[src/rtl/ts_pkg.sv]
// Shared definitions for the timestamped event FIFO: widths, word layout, FSM encoding.
package ts_pkg;

   localparam int unsigned TS_W       = 16;
   localparam int unsigned WORD_W     = 32;
   localparam int unsigned TS_FLD_W   = 16;
   localparam int unsigned TS_LSB     = 0;
   localparam int unsigned SEQ_W      = 8;
   localparam int unsigned SEQ_LSB    = 16;
   localparam int unsigned EPOCH_W    = 7;
   localparam int unsigned EPOCH_LSB  = 24;
   localparam int unsigned LOST_LSB   = 31;
   localparam int unsigned LOST_CNT_W = 8;

   typedef enum logic [1:0] {
      ST_IDLE  = 2'd0,
      ST_RUN   = 2'd1,
      ST_DRAIN = 2'd2
   } state_e;

   // Assemble an output word {lost, epoch, seq, ts}
   function automatic logic [WORD_W-1:0] pack_word(
      input logic                lost,
      input logic [EPOCH_W-1:0]  epoch,
      input logic [SEQ_W-1:0]    seq,
      input logic [TS_FLD_W-1:0] ts
   );
      logic [WORD_W-1:0] w;
      w                        = '0;
      w[LOST_LSB]              = lost;
      w[EPOCH_LSB +: EPOCH_W]  = epoch;
      w[SEQ_LSB +: SEQ_W]      = seq;
      w[TS_LSB +: TS_FLD_W]    = ts;
      return w;
   endfunction

endpackage

[src/rtl/sync_fifo.sv]
// First-word-fall-through synchronous FIFO with registered head word and occupancy count.
module sync_fifo #(
   parameter int unsigned DEPTH = 16,
   parameter int unsigned WIDTH = ts_pkg::WORD_W
) (
   input  logic                     clk,
   input  logic                     rst,
   input  logic                     push,
   input  logic [WIDTH-1:0]         din,
   input  logic                     pop,
   output logic                     dout_valid,
   output logic [WIDTH-1:0]         dout,
   output logic [$clog2(DEPTH):0]   count
);
   import ts_pkg::*;

   localparam int unsigned PTR_W = $clog2(DEPTH);
   localparam int unsigned CNT_W = PTR_W + 1;

   logic [WIDTH-1:0] mem_q [DEPTH];
   logic [PTR_W-1:0] wr_ptr_q, wr_ptr_d;
   logic [PTR_W-1:0] rd_ptr_q, rd_ptr_d;
   logic [CNT_W-1:0] count_q, count_d;
   logic             valid_q, valid_d;
   logic [WIDTH-1:0] dout_q, dout_d;
   logic             push_ok_c, pop_ok_c;

   // Pointer/count update and look-ahead of the head word for the next cycle
   always_comb begin
      pop_ok_c  = pop && (count_q != '0);
      push_ok_c = push && ((count_q != CNT_W'(DEPTH)) || pop_ok_c);
      wr_ptr_d  = push_ok_c ? PTR_W'(wr_ptr_q + 1'b1) : wr_ptr_q;
      rd_ptr_d  = pop_ok_c  ? PTR_W'(rd_ptr_q + 1'b1) : rd_ptr_q;
      count_d   = count_q;
      if (push_ok_c && !pop_ok_c) begin
         count_d = CNT_W'(count_q + 1'b1);
      end else if (pop_ok_c && !push_ok_c) begin
         count_d = CNT_W'(count_q - 1'b1);
      end
      valid_d = (count_d != '0);
      if (!valid_d) begin
         dout_d = '0;
      end else if (push_ok_c && (wr_ptr_q == rd_ptr_d)) begin
         dout_d = din;
      end else begin
         dout_d = mem_q[rd_ptr_d];
      end
   end

   // Storage array, no reset needed: contents are only visible through dout_q
   always_ff @(posedge clk) begin
      if (push_ok_c) begin
         mem_q[wr_ptr_q] <= din;
      end
   end

   // Control and output registers
   always_ff @(posedge clk or posedge rst) begin
      if (rst) begin
         wr_ptr_q <= '0;
         rd_ptr_q <= '0;
         count_q  <= '0;
         valid_q  <= 1'b0;
         dout_q   <= '0;
      end else begin
         wr_ptr_q <= wr_ptr_d;
         rd_ptr_q <= rd_ptr_d;
         count_q  <= count_d;
         valid_q  <= valid_d;
         dout_q   <= dout_d;
      end
   end

   assign dout_valid = valid_q;
   assign dout       = dout_q;
   assign count      = count_q;

endmodule

[src/rtl/ts_event_fifo.sv]
// Timestamped event capture: edge detect, epoch/seq tagging, loss tracking, run/drain FSM.
module ts_event_fifo #(
   parameter int unsigned DEPTH = 16,
   parameter int unsigned TS_W  = ts_pkg::TS_W
) (
   input  logic                              CLK,
   input  logic                              RST,
   input  logic                              start,
   input  logic [TS_W-1:0]                   ts_in,
   input  logic                              hit,
   input  logic                              out_ready,
   output logic                              out_valid,
   output logic [ts_pkg::WORD_W-1:0]         out_data,
   output logic [$clog2(DEPTH):0]            fifo_count,
   output logic [ts_pkg::LOST_CNT_W-1:0]     lost_count,
   output logic                              busy
);
   import ts_pkg::*;

   localparam int unsigned CNT_W = $clog2(DEPTH) + 1;
   localparam logic [LOST_CNT_W-1:0] LOST_MAX = '1;

   state_e                 state_q, state_d;
   logic                   hit_q, hit_d;
   logic [TS_W-1:0]        ts_prev_q, ts_prev_d;
   logic [EPOCH_W-1:0]     epoch_q, epoch_d;
   logic [SEQ_W-1:0]       seq_q, seq_d;
   logic                   lost_pend_q, lost_pend_d;
   logic [LOST_CNT_W-1:0]  lost_cnt_q, lost_cnt_d;
   logic                   busy_q, busy_d;

   logic                   hit_edge_c, pop_c, full_c, empty_c;
   logic                   capture_c, push_c, drop_c, wrap_c;
   logic [EPOCH_W-1:0]     epoch_cur_c;
   logic [WORD_W-1:0]      word_c;

   // Event qualification, word assembly and next-state logic
   always_comb begin
      hit_edge_c  = hit & ~hit_q;
      pop_c       = out_valid & out_ready;
      full_c      = (fifo_count == CNT_W'(DEPTH));
      empty_c     = (fifo_count == '0);
      capture_c   = hit_edge_c && (state_q == ST_RUN);
      push_c      = capture_c && (!full_c || pop_c);
      drop_c      = capture_c && full_c && !pop_c;
      wrap_c      = start && (ts_in < ts_prev_q);
      epoch_cur_c = wrap_c ? EPOCH_W'(epoch_q + 1'b1) : epoch_q;
      word_c      = pack_word(lost_pend_q, epoch_cur_c, seq_q, TS_FLD_W'(ts_in));

      state_d     = state_q;
      hit_d       = hit;
      ts_prev_d   = ts_in;
      epoch_d     = epoch_cur_c;
      seq_d       = push_c ? SEQ_W'(seq_q + 1'b1) : seq_q;
      lost_pend_d = drop_c | (lost_pend_q & ~push_c);
      lost_cnt_d  = (drop_c && (lost_cnt_q != LOST_MAX)) ?
                    LOST_CNT_W'(lost_cnt_q + 1'b1) : lost_cnt_q;

      case (state_q)
         ST_IDLE: begin
            if (start) begin
               state_d     = ST_RUN;
               epoch_d     = '0;
               seq_d       = '0;
               lost_pend_d = 1'b0;
               lost_cnt_d  = '0;
            end
         end
         ST_RUN: begin
            if (!start) begin
               state_d = (empty_c && !push_c) ? ST_IDLE : ST_DRAIN;
            end
         end
         ST_DRAIN: begin
            if (start) begin
               state_d = ST_RUN;
            end else if (empty_c) begin
               state_d = ST_IDLE;
            end
         end
         default: state_d = ST_IDLE;
      endcase

      busy_d = (state_d != ST_IDLE);
   end

   // State and tag registers
   always_ff @(posedge CLK or posedge RST) begin
      if (RST) begin
         state_q     <= ST_IDLE;
         hit_q       <= 1'b0;
         ts_prev_q   <= '0;
         epoch_q     <= '0;
         seq_q       <= '0;
         lost_pend_q <= 1'b0;
         lost_cnt_q  <= '0;
         busy_q      <= 1'b0;
      end else begin
         state_q     <= state_d;
         hit_q       <= hit_d;
         ts_prev_q   <= ts_prev_d;
         epoch_q     <= epoch_d;
         seq_q       <= seq_d;
         lost_pend_q <= lost_pend_d;
         lost_cnt_q  <= lost_cnt_d;
         busy_q      <= busy_d;
      end
   end

   sync_fifo #(
      .DEPTH (DEPTH),
      .WIDTH (WORD_W)
   ) u_fifo (
      .clk        (CLK),
      .rst        (RST),
      .push       (push_c),
      .din        (word_c),
      .pop        (pop_c),
      .dout_valid (out_valid),
      .dout       (out_data),
      .count      (fifo_count)
   );

   assign lost_count = lost_cnt_q;
   assign busy       = busy_q;

endmodule
[config.mk]
export PLATFORM = ihp-sg13g2
export DESIGN_NAME = ts_event_fifo
export DESIGN_NICKNAME = d
export VERILOG_FILES = /design/src/rtl/ts_pkg.sv /design/src/rtl/sync_fifo.sv /design/src/rtl/ts_event_fifo.sv
export SDC_FILE = /design/constraint.sdc
export NUM_CORES = 1
export LEC_CHECK = 0
export CORE_UTILIZATION = 26
export DETAILED_ROUTE_END_ITERATION = 8
export DONT_BUFFER_PORTS = 1
export PLACE_DENSITY_LB_ADDON = 0.1
export SLEW_MARGIN = 20
export SYNTH_ARGS = -nofsm -noshare
export SYNTH_HDL_FRONTEND = slang
export SYNTH_HIERARCHICAL = 1
export SYNTH_SLANG_ARGS = --single-unit
export TNS_END_PERCENT = 1
[constraint.sdc]
create_clock -name CLK -period 1.7 [get_ports CLK]
set_input_delay 0.17 -clock CLK [delete_from_list [all_inputs] [get_ports CLK]]
set_output_delay 0.17 -clock CLK [all_outputs]
set_load 0.05 [all_outputs]
==> results of run 1 <==
==> how the worst max path moves through the flow <==
stage	startpoint	endpoint	slack (ns)	cells after the start
3_5_place_dp	hit	u_fifo/dout[23]	-0.39	13
5_1_grt	state_q[1]	u_fifo/dout[16]	-0.45	13
2_1_floorplan	u_fifo/count[1]	u_fifo/dout[16]	-0.02	13
6_report	state_q[1]	u_fifo/dout[23]	-0.24	13
3_3_place_gp	hit	u_fifo/mem_q[0][31]	-0.32	12
4_1_cts	state_q[0]	u_fifo/dout[16]	-0.25	14
==> power by group through the flow <==
| stage | logic, mW | registers [mW] | clock network (mW) |
|---|---|---|---|
| final | 18.2 | 24.2 | 12.9 |
| after global routing | 19.8 | 24.4 | 13.7 |
| after CTS | 18.3 | 24.3 | 13.1 |
| after detailed placement | 18.0 | 24.4 | 0 |
| after global placement | 17.9 | 24.4 | 0 |
| after floorplan | 9.80 | 23.8 | 0 |
==> sequential cells by signal, summed over array words and instances, names as in the netlist <==
| signal | cells |
|---|---|
| ts_prev_q | 16 |
| u_fifo/count | 5 |
| u_fifo/dout_valid | 1 |
| epoch_q | 7 |
| u_fifo/wr_ptr_q | 4 |
| busy | 1 |
| u_fifo/mem_q | 512 |
| u_fifo/rd_ptr_q | 4 |
| lost_pend_q | 1 |
| lost_count | 8 |
| hit_q | 1 |
| u_fifo/dout | 32 |
| state_q | 2 |
| seq_q | 8 |
==> per-stage QoR <==
stage	hold WS (ns)	setup TNS, ns
final	0.197	-36.49
after global routing	0.106	-127.30
after CTS	0.106	-72.75
after detailed placement	0.203	-118.44
after global placement	0.203	-111.61
after floorplan	0.202	-0.603
==> logic make-up (layout without fill, tap and decap cells) <==
family	after synthesis	in the layout	synth area share, %
and+or+nand+nor	706	706	10.4
AOI/OAI and AO/OA	683	683	12.5
buffers and inverters	393	886	6.34
xor gates and xnor gates	44	44	1.12
DFF	602	602	51.8
muxes	521	521	17.7
other	1	518	0.0128
==> cell type report <==
type / instances / area [um2] / share of cell area, %
antenna: 6 / 32.7 / 0.0451
clock buffer: 98 / 4450 / 6.13
inverter: 60 / 337 / 0.466
multi-input combinational: 1954 / 23900 / 32.9
sequential: 602 / 29500 / 40.7
tie: 512 / 3720 / 5.13
timing repair buffer: 728 / 10600 / 14.6
==> metal layers <==
metal / global-route usage (%) / vias to the layer above
Metal1: - / 12517
Metal2: 18.6 / 11515
Metal3: 13.9 / 559
Metal4: 0.354 / 18
Metal5: 0 / -
==> placed cells by master (no fill, tap or decap), types with 72 or more instances in the layout <==
| master | Yosys | final |
|---|---|---|
| nand2_1 | 276 | 275 |
| o21ai_1 | 300 | 300 |
| buf_8 | 14 | 152 |
| and2_1 | 136 | 135 |
| tiehi | 1 | 512 |
| buf_16 | 3 | 147 |
| buf_4 | 46 | 72 |
| buf_1 | 169 | 316 |
| buf_2 | 101 | 117 |
| dfrbpq_1 | 602 | 595 |
| a221oi_1 | 131 | 131 |
| mux2_1 | 489 | 489 |
| nand3_1 | 77 | 77 |
| a22oi_1 | 101 | 101 |
| a21oi_1 | 144 | 143 |
==> what timing repair did <==
| action | in CTS | in global routing |
|---|---|---|
| setup buffers | 8 | 3 |
| hold buffers | 22 | 0 |
| endpoints found under the setup margin | 542 | 545 |
| resized for setup | 66 | 23 |
| pin swaps | 22 | 7 |
| endpoints found under the hold margin | 273 | 0 |
==> run summary, run 1 <==
number of H-tree levels - 4
TritonCTS clock tree - done
placed cell count - 3788
switching power of the nets - 15.6 mW
Core Util, Final - 33.3%
Metal2 layer wirelength in the final routing - 82200 um
dominant cell type by area after synthesis - dfrbpq_1
insertion delay of the later-clocked pin in the worst-skew pair - 0.36 ns
max frequency - 516 MHz
Post-Synthesis Mean Instance Area - 19.3 um2
I/O pin count - 68
final cell count without fillers - 3960
antenna violations before repair - 11
leakage power figure - 9560 nW
Vert. Die Dim - 503 um
fraction of power spent switching nets - 28.2%
type of origin of the critical path - register
Largest stage delay, worst path - 0.21 ns
effective utilization at floorplan - 26.2%
final instance area - 72500 um2
top-count cell post-synth - dfrbpq_1
total of flip-flops plus latches after synthesis - 602
Critical Path AT - 2.15 ns
area of the die - 253000 um2
final-report max-slew violation count - 0
summed instance area of the synthesized netlist - 56900 um2
final cycle utilization of the critical path - 114%
Worst Tran Pin Value - 0.476 ns
part of the power in registers - 43.7%
DRC violations left - 0
Metal4 wire length - 3930 um
Worst Setup Slack post-DPL - -0.387 ns
crit path time final - 1.94 ns
part of the Yosys area used for sequential elements - 51.8%
Filler Cells Inserted - 13867
prevailing post-synth register cell - dfrbpq_1
1st-pass router iterations - 5
largest vdd supply drop - 24000 uV
synth warn - 4
share of layout cells above drive strength 1 - 13.7%
core region area - 217000 um2
Inserted Clock Buffers - 93
Post-layout nets - 3972
top cell family by delay on the critical path - simple AND/OR/NAND/NOR gates
FP Rows - 123
start of the worst register-to-register path - state_q[1]
global-route usage over all layers - 8.13%
die span in x - 503 um
crit path kind - reg2reg
nature of the critical path endpoint - register
status - finished, violations left
placer's final routability congestion estimate - 0.462
DRC violation total after the first TritonRoute iteration - 1315
worst-case reg-to-reg path depth - 13
global route total overflow - 0
detailed placement HPWL - 122000 um
routed wire length - 161000 um
leading cell types by count after synthesis - dfrbpq_1 (602), mux2_1 (489), o21ai_1 (300), nand2_1 (276), buf_1 (169)
combinational fraction of design power - 32.9%
cell types with the largest area share after synthesis - dfrbpq_1 (52%), mux2_1 (16%), o21ai_1 (4.8%)
Clock Root Buffer - buf_16
tapcell count - 0
routed wire length per instance - 40.7 um
Clock Pin Slew Worst Setup and Hold Paths - 0.03 ns
area overhead of the layout relative to synthesis - 27.4%
Metal3 wirelength from detailed routing - 75100 um
vias after detailed routing - 24609
most numerous cell on the critical path - buf_2
unrepaired setup endpoints after global routing - true
clock network power share - 23.4%
Max Used Layer - Metal5
detail-routed via count per cell - 6.21
number of distinct library cell variants in the gate-level netlist after synthesis - 40
total number of clock tree sinks - 602
maximum number of pins on one net before global-route repair - 17
port buffer count - 0
classification of the worst-slack hold path - in2async
Req. time, crit path - 1.91 ns
crit path max fanout - 5
violations in the final reports - fanout limit, setup timing
total power per unit cell area - 763 nW/um2
worst path bufs/invs - 5
Synth Instances - 2950
Maximum Capacitance Violations - 0
vias in the first global route - 25512
first-pass GRT wire length - 225000 um
register-to-register setup slack - -0.24 ns
number of max-fanout violations in the final report - 2
endpoint of the lowest-slack register-to-register path - u_fifo/dout[23]
worst slew slack as a fraction of its limit - 81.0%
area after detailed placement - 66700 um2
Power, Total - 55.3 mW
portion of synthesized cell area occupied by the leading cell type - 51.8%
worst setup skew after layout - 0.0153 ns
Antenna Nets Post-Route - 0
post-layout worst setup margin - -0.238 ns
Clock Path Buffers - 3
final count of negative-setup-slack endpoints - 438
highest-delay cell along the critical path - nor4_2
Hold Fails Final Rpt - 0
Internal Dissipation - 39.7 mW
CP Cell Sequence - nor4_2, buf_8, and2_2, nor2b_2, buf_2, and2_1, a22oi_1, xnor2_1, nor4_2, buf_2, buf_8, buf_2, a221oi_1
Note: power is estimated with default switching activity, not from simulation.
==> run 2, diff against run 1 <==
--- a/config.mk
+++ b/config.mk
@@ -5,7 +5,7 @@
 export SDC_FILE = /design/constraint.sdc
 export NUM_CORES = 1
 export LEC_CHECK = 0
-export CORE_UTILIZATION = 26
+export CORE_UTILIZATION = 55
 export DETAILED_ROUTE_END_ITERATION = 8
 export DONT_BUFFER_PORTS = 1
 export PLACE_DENSITY_LB_ADDON = 0.1
==> run summary, run 2 (same netlist as run 1, synthesis figures left out) <==
total negative slack - -6.89 ns (was -36.49 ns)
area of the die - 127000 um2 (was 253000 um2)
effective utilization at floorplan - 55.8% (was 26.2%)
Power, Total - 53.7 mW (was 55.3 mW)
crit path max fanout - 8 (was 5)
detailed placement HPWL - 98800 um (was 122000 um)
die span in x - 357 um (was 503 um)
vias in the first global route - 25099 (was 25512)
type of origin of the critical path - register (unchanged)
Metal3 wirelength from detailed routing - 59200 um (was 75100 um)
1st-pass router iterations - 5 (unchanged)
maximum number of pins on one net before global-route repair - 19 (was 17)
number of H-tree levels - 4 (unchanged)
I/O pin count - 68 (unchanged)
routed wire length - 135000 um (was 161000 um)
vias after detailed routing - 25289 (was 24609)
TritonCTS clock tree - done (unchanged)
number of flip-flops in the largest register - 512 (unchanged)
status - finished, violations left (unchanged)
max frequency - 529 MHz (was 516 MHz)
post-layout worst setup margin - -0.190 ns (was -0.238 ns)
DRC violations left - 0 (unchanged)
fraction of power spent switching nets - 27.4% (was 28.2%)
largest vdd supply drop - 19800 uV (was 24000 uV)
Maximum Capacitance Violations - 0 (unchanged)
leakage power figure - 2500 nW (was 9560 nW)
Hold Fails Final Rpt - 26 (was 0)
global-route usage over all layers - 13.5% (was 8.13%)
Metal4 wire length - 8710 um (was 3930 um)
number of max-fanout violations in the final report - 1 (was 2)
Clock Path Buffers - 3 (unchanged)
combinational fraction of design power - 31.3% (was 32.9%)
switching power of the nets - 14.7 mW (was 15.6 mW)
violations in the final reports - hold timing, fanout limit, setup timing (was fanout limit, setup timing)
worst slew slack as a fraction of its limit - 83.5% (was 81.0%)
share of layout cells above drive strength 1 - 13.5% (was 13.7%)
unrepaired setup endpoints after global routing - true (unchanged)
total number of clock tree sinks - 602 (unchanged)
Post-layout nets - 3913 (was 3972)
core region area - 102000 um2 (was 217000 um2)
Clock Pin Slew Worst Setup and Hold Paths - 0.02 ns (was 0.03 ns)
worst setup skew after layout - 0.00986 ns (was 0.0153 ns)
crit path time final - 1.89 ns (was 1.94 ns)
FP Rows - 84 (was 123)
total power per unit cell area - 754 nW/um2 (was 763 nW/um2)
Top reg by flops - u_fifo/mem_q (unchanged)
Worst Setup Slack post-DPL - -0.326 ns (was -0.387 ns)
placer's final routability congestion estimate - 0.497 (was 0.462)
nature of the critical path endpoint - register (unchanged)
final cycle utilization of the critical path - 111% (was 114%)
first-pass GRT wire length - 196000 um (was 225000 um)
Filler Cells Inserted - 4429 (was 13867)
tapcell count - 0 (unchanged)
Internal Dissipation - 39.0 mW (was 39.7 mW)
Vert. Die Dim - 357 um (was 503 um)
Critical Path AT - 2.07 ns (was 2.15 ns)
detail-routed via count per cell - 6.48 (was 6.21)
final instance area - 71200 um2 (was 72500 um2)
commonest non-fill, non-tap cell in the layout - dfrbpq_1 (unchanged)
area overhead of the layout relative to synthesis - 25.1% (was 27.4%)
final count of negative-setup-slack endpoints - 135 (was 438)
port buffer count - 0 (unchanged)
smallest hold slack - -0.0165 ns (was 0.197 ns)
part of the power in registers - 44.9% (was 43.7%)
Req. time, crit path - 1.88 ns (was 1.91 ns)
most frequent cells in the layout - dfrbpq_1 (593), tiehi (512), mux2_1 (488) (was dfrbpq_1 (595), tiehi (512), mux2_1 (489))
Core Util, Final - 69.8% (was 33.3%)
Metal2 layer wirelength in the final routing - 66500 um (was 82200 um)
classification of the worst-slack hold path - in2reg (was in2async)
Antenna Nets Post-Route - 0 (unchanged)
antenna violations before repair - 4 (was 11)
global route total overflow - 0 (unchanged)
Clock Root Buffer - buf_16 (unchanged)
routed wire length per instance - 34.5 um (was 40.7 um)
crit path kind - reg2reg (unchanged)
insertion delay of the later-clocked pin in the worst-skew pair - 0.34 ns (was 0.36 ns)
DRC violation total after the first TritonRoute iteration - 1899 (was 1315)
Inserted Clock Buffers - 93 (unchanged)
final-report max-slew violation count - 0 (unchanged)
Worst Tran Pin Value - 0.413 ns (was 0.476 ns)
clock network power share - 23.7% (was 23.4%)
area after detailed placement - 65200 um2 (was 66700 um2)
-- run 2: changes by cell type in the layout (fill, tap and decap cells not counted), sizes merged --
cell,before,now
buf,804,744
dlygate4sd3,22,23
antennanp,6,7
-- run 2: path summary, 6_finish.rpt --
kind,slack [ns],cells past startpoint,to,start
hold / removal,-0.02,1,u_fifo/mem_q[0][10],ts_in[10]
max in group asynchronous,1.00,3,ts_prev_q[1],RST
setup reg to reg,-0.19,13,u_fifo/dout[17],u_fifo/count[3]
hold reg to reg,0.28,2,u_fifo/mem_q[7][9],u_fifo/mem_q[7][9]
setup / recovery,-0.19,13,u_fifo/dout[17],u_fifo/count[3]
min in group asynchronous,0.29,1,u_fifo/dout[0],RST
-- run 2: stage by stage --
step	hold WS, ns	instances
CTS	0.00728	3861
global route	0.00244	3902
global placement	0.203	3728
finish	-0.0165	3902
floorplan	0.202	3461
detailed placement	0.203	3729
-- run 2: critical path, cell delays in order (launching register included) --
cell      delay [ns]
dfrbpq_2        0.19
nor4_2          0.17
nand3_1         0.16
and2_2          0.13
buf_2           0.08
nand2b_2        0.12
nor4_2          0.16
a21oi_1         0.11
o21ai_1         0.16
nor4_2          0.08
buf_2           0.10
buf_16          0.09
buf_16          0.08
a221oi_1        0.10
-- run 2: area by class of cell --
cell class	instances	area, um2	share of cell area [%]
multi-input cells	1954	23900	33.6
tie cells	512	3720	5.22
flip-flops and latches	602	29500	41.5
diodes	7	38.1	0.0535
inverters	60	334	0.469
repair buffers	669	9200	12.9
clock buffers	98	4450	6.25
-- run 2: power by group through the flow --
stage	logic, mW	clock network [mW]	registers (mW)
2_1_floorplan	9.80	0	23.8
3_3_place_gp	15.6	0	24.2
3_5_place_dp	15.9	0	24.3
4_1_cts	16.3	12.7	24.1
5_1_grt	18.0	13.3	24.3
6_report	16.8	12.7	24.1
-- run 2: repair_timing --
item                                    CTS  global route
hold buffers                             23             0
endpoints found under the setup margin  449           496
pin swaps                                25            30
gates resized for setup                  52            59
setup buffers                            11            11
hold endpoints to repair                211             0
-- run 2: per-layer routing --
layer	GRT usage [%]	share of wire, %
Metal2	32.5	49
Metal3	21.5	44
Metal4	1.21	6.5
Metal5	0	0.056
==> run 3, diff against run 2 <==
--- a/config.mk
+++ b/config.mk
@@ -5,10 +5,12 @@
 export SDC_FILE = /design/constraint.sdc
 export NUM_CORES = 1
 export LEC_CHECK = 0
+export CORE_MARGIN = 22
 export CORE_UTILIZATION = 55
 export DETAILED_ROUTE_END_ITERATION = 8
 export DONT_BUFFER_PORTS = 1
 export PLACE_DENSITY_LB_ADDON = 0.1
+export SETUP_SLACK_MARGIN = 0.5
 export SLEW_MARGIN = 20
 export SYNTH_ARGS = -nofsm -noshare
 export SYNTH_HDL_FRONTEND = slang
==> run summary, run 3 (same netlist as run 1, synthesis figures left out) <==
maximum number of pins on one net before global-route repair - 17 (was 19)
FP Rows - 84 (unchanged)
most frequent cells in the layout - dfrbpq_1 (594), tiehi (512), mux2_1 (488) (was dfrbpq_1 (593), tiehi (512), mux2_1 (488))
clock network power share - 23.5% (was 23.7%)
part of the power in registers - 44.8% (was 44.9%)
Maximum Capacitance Violations - 0 (unchanged)
commonest non-fill, non-tap cell in the layout - dfrbpq_1 (unchanged)
unrepaired setup endpoints after global routing - true (unchanged)
highest-delay cell along the critical path - nor4_2 (was dfrbpq_2)
endpoint of the lowest-slack register-to-register path - u_fifo/dout[30] (was u_fifo/dout[17])
detailed placement HPWL - 103000 um (was 98800 um)
smallest hold slack - 0.0451 ns (was -0.0165 ns)
nature of the critical path endpoint - register (unchanged)
worst-case reg-to-reg path depth - 12 (was 13)
Inserted Clock Buffers - 93 (unchanged)
detail-routed via count per cell - 6.52 (was 6.48)
largest vdd supply drop - 19400 uV (was 19800 uV)
number of flip-flops in the largest register - 512 (unchanged)
tapcell count - 0 (unchanged)
Power, Total - 54.0 mW (was 53.7 mW)
most numerous cell on the critical path - nor4_2 (unchanged)
post-layout worst setup margin - -0.166 ns (was -0.190 ns)
worst path bufs/invs - 3 (was 4)
Internal Dissipation - 39.1 mW (was 39.0 mW)
area of the die - 134000 um2 (was 127000 um2)
hold path start - ts_in[7] (was ts_in[10])
final antenna diode count - 0 (was 7)
Top reg by flops - u_fifo/mem_q (unchanged)
I/O pin count - 68 (unchanged)
depth of the worst hold-timing path - 2 (was 1)
Clock Root Buffer - buf_16 (unchanged)
core region area - 102000 um2 (unchanged)
effective utilization at floorplan - 55.8% (unchanged)
vias after detailed routing - 25745 (was 25289)
Post-layout nets - 3965 (was 3913)
Largest stage delay, worst path - 0.21 ns (was 0.19 ns)
Antenna Nets Post-Route - 0 (unchanged)
worst slew slack as a fraction of its limit - 86.3% (was 83.5%)
number of H-tree levels - 4 (unchanged)
antenna violations before repair - 7 (was 4)
combinational fraction of design power - 31.7% (was 31.3%)
CP Cell Sequence - nor4_2, nand3_1, and2_2, nand2b_1, nor4_2, buf_2, nor3_2, a21o_1, nor4_2, buf_8, buf_2, a221oi_1 (was nor4_2, nand3_1, and2_2, buf_2, nand2b_2, nor4_2, a21oi_1, o21ai_1, nor4_2, buf_2, buf_16, buf_16, a221oi_1)
Hold Fails Final Rpt - 0 (was 26)
share of layout cells above drive strength 1 - 13.5% (about the same)
Worst Tran Pin Value - 0.343 ns (was 0.413 ns)
die span in x - 366 um (was 357 um)
1st-pass router iterations - 7 (was 5)
crit path kind - reg2reg (unchanged)
first-pass GRT wire length - 201000 um (was 196000 um)
classification of the worst-slack hold path - in2reg (unchanged)
Crit path depth - 12 (was 13)
start of the worst register-to-register path - u_fifo/count[1] (was u_fifo/count[3])
Vert. Die Dim - 366 um (was 357 um)
insertion delay of the later-clocked pin in the worst-skew pair - 0.34 ns (about the same)
Clock Pin Slew Worst Setup and Hold Paths - 0.02 ns (about the same)
crit path time final - 1.87 ns (was 1.89 ns)
global-route usage over all layers - 13.4% (was 13.5%)
Clock Path Buffers - 3 (unchanged)
DRC violation total after the first TritonRoute iteration - 1857 (was 1899)
Req. time, crit path - 1.90 ns (was 1.88 ns)
total power per unit cell area - 753 nW/um2 (was 754 nW/um2)
fraction of power spent switching nets - 27.5% (was 27.4%)
area overhead of the layout relative to synthesis - 26.0% (was 25.1%)
capture endpoint of the worst hold path - u_fifo/mem_q[3][7] (was u_fifo/mem_q[0][10])
max frequency - 536 MHz (was 529 MHz)
leakage power figure - 2480 nW (was 2500 nW)
crit path max fanout - 7 (was 8)
number of max-fanout violations in the final report - 1 (unchanged)
switching power of the nets - 14.8 mW (was 14.7 mW)
type of origin of the critical path - register (unchanged)
worst setup skew after layout - 0.0100 ns (was 0.00986 ns)
final-report max-slew violation count - 0 (unchanged)
final cycle utilization of the critical path - 110% (was 111%)
TritonCTS clock tree - done (unchanged)
Critical Path AT - 2.07 ns (about the same)
vias in the first global route - 25320 (was 25099)
global route total overflow - 0 (unchanged)
register-to-register setup slack - -0.17 ns (was -0.19 ns)
violations in the final reports - fanout limit, setup timing (was hold timing, fanout limit, setup timing)
status - finished, violations left (unchanged)
routed wire length per instance - 35.3 um (was 34.5 um)
placer's final routability congestion estimate - 0.516 (was 0.497)
total negative slack - -5.83 ns (was -6.89 ns)
total number of clock tree sinks - 602 (unchanged)
port buffer count - 0 (unchanged)
final count of negative-setup-slack endpoints - 88 (was 135)
top cell family by delay on the critical path - simple AND/OR/NAND/NOR gates (unchanged)
DRC violations left - 0 (unchanged)
routed wire length - 139000 um (was 135000 um)
## run 3: power by group through the flow
| stage | Clock [mW] | Combinational [mW] | Sequential [mW] |
|---|---|---|---|
| 5_1_grt | 13.2 | 18.3 | 24.4 |
| 6_report | 12.7 | 17.1 | 24.2 |
| 4_1_cts | 12.7 | 16.7 | 24.2 |
| 2_1_floorplan | 0 | 9.85 | 23.8 |
| 3_3_place_gp | 0 | 15.7 | 24.2 |
| 3_5_place_dp | 0 | 16.1 | 24.3 |
## run 3: worst register-to-register path, delay by kind of cell (launching register included)
family / cells / stage delay (ns)
AOI/OAI and AO/OA: 2 / 0.18
buffers and inverters: 3 / 0.40
DFF: 1 / 0.20
and+or+nand+nor: 7 / 0.95
## run 3: timing repair
action,in CTS,in global routing
gates resized for setup,127,10
hold buffers,23,0
hold endpoints to repair,244,0
setup buffers,22,7
endpoints found under the setup margin,574,579
pin swaps,57,8
## run 3: final cells by class
class,instances,area (um2)
Fill cell,4408,30300
Inverter,60,347
Timing Repair Buffer,721,9690
Sequential cell,602,29500
Clock buffer,98,4450
Multi-Input combinational cell,1954,24000
Tie cell,512,3720
## run 3: worst max-delay path by stage
stage,to,slack (ns),start
after floorplan,u_fifo/dout[16],0.05,u_fifo/count[1]
after global placement,u_fifo/dout[31],-0.12,u_fifo/dout_valid
after detailed placement,u_fifo/dout[27],-0.45,u_fifo/rd_ptr_q[2]
after CTS,u_fifo/dout[17],-0.08,u_fifo/count[1]
after global routing,u_fifo/dout[17],-0.28,u_fifo/count[1]
final,u_fifo/dout[30],-0.17,u_fifo/count[1]
## run 3: stage by stage
| step | instance area [um2] | std cells | util, % | worst slack, ns |
|---|---|---|---|---|
| after floorplan | 60700 | 3461 | - | 0.0530 |
| final | 71700 | 3947 | 70.3 | -0.166 |
| after global routing | 71700 | 3947 | 70.3 | -0.278 |
| after global placement | 65400 | 3755 | 64.1 | -0.124 |
| after CTS | 71300 | 3903 | 69.9 | -0.0799 |
| after detailed placement | 65400 | 3760 | 64.2 | -0.449 |
## run 3: metal layers
layer	vias to the layer above	wire length (um)	track usage, %
Metal1	12491	-	-
Metal2	12079	71100	33.4
Metal3	1149	59300	20.5
Metal4	26	8710	0.921
Metal5	-	219	0
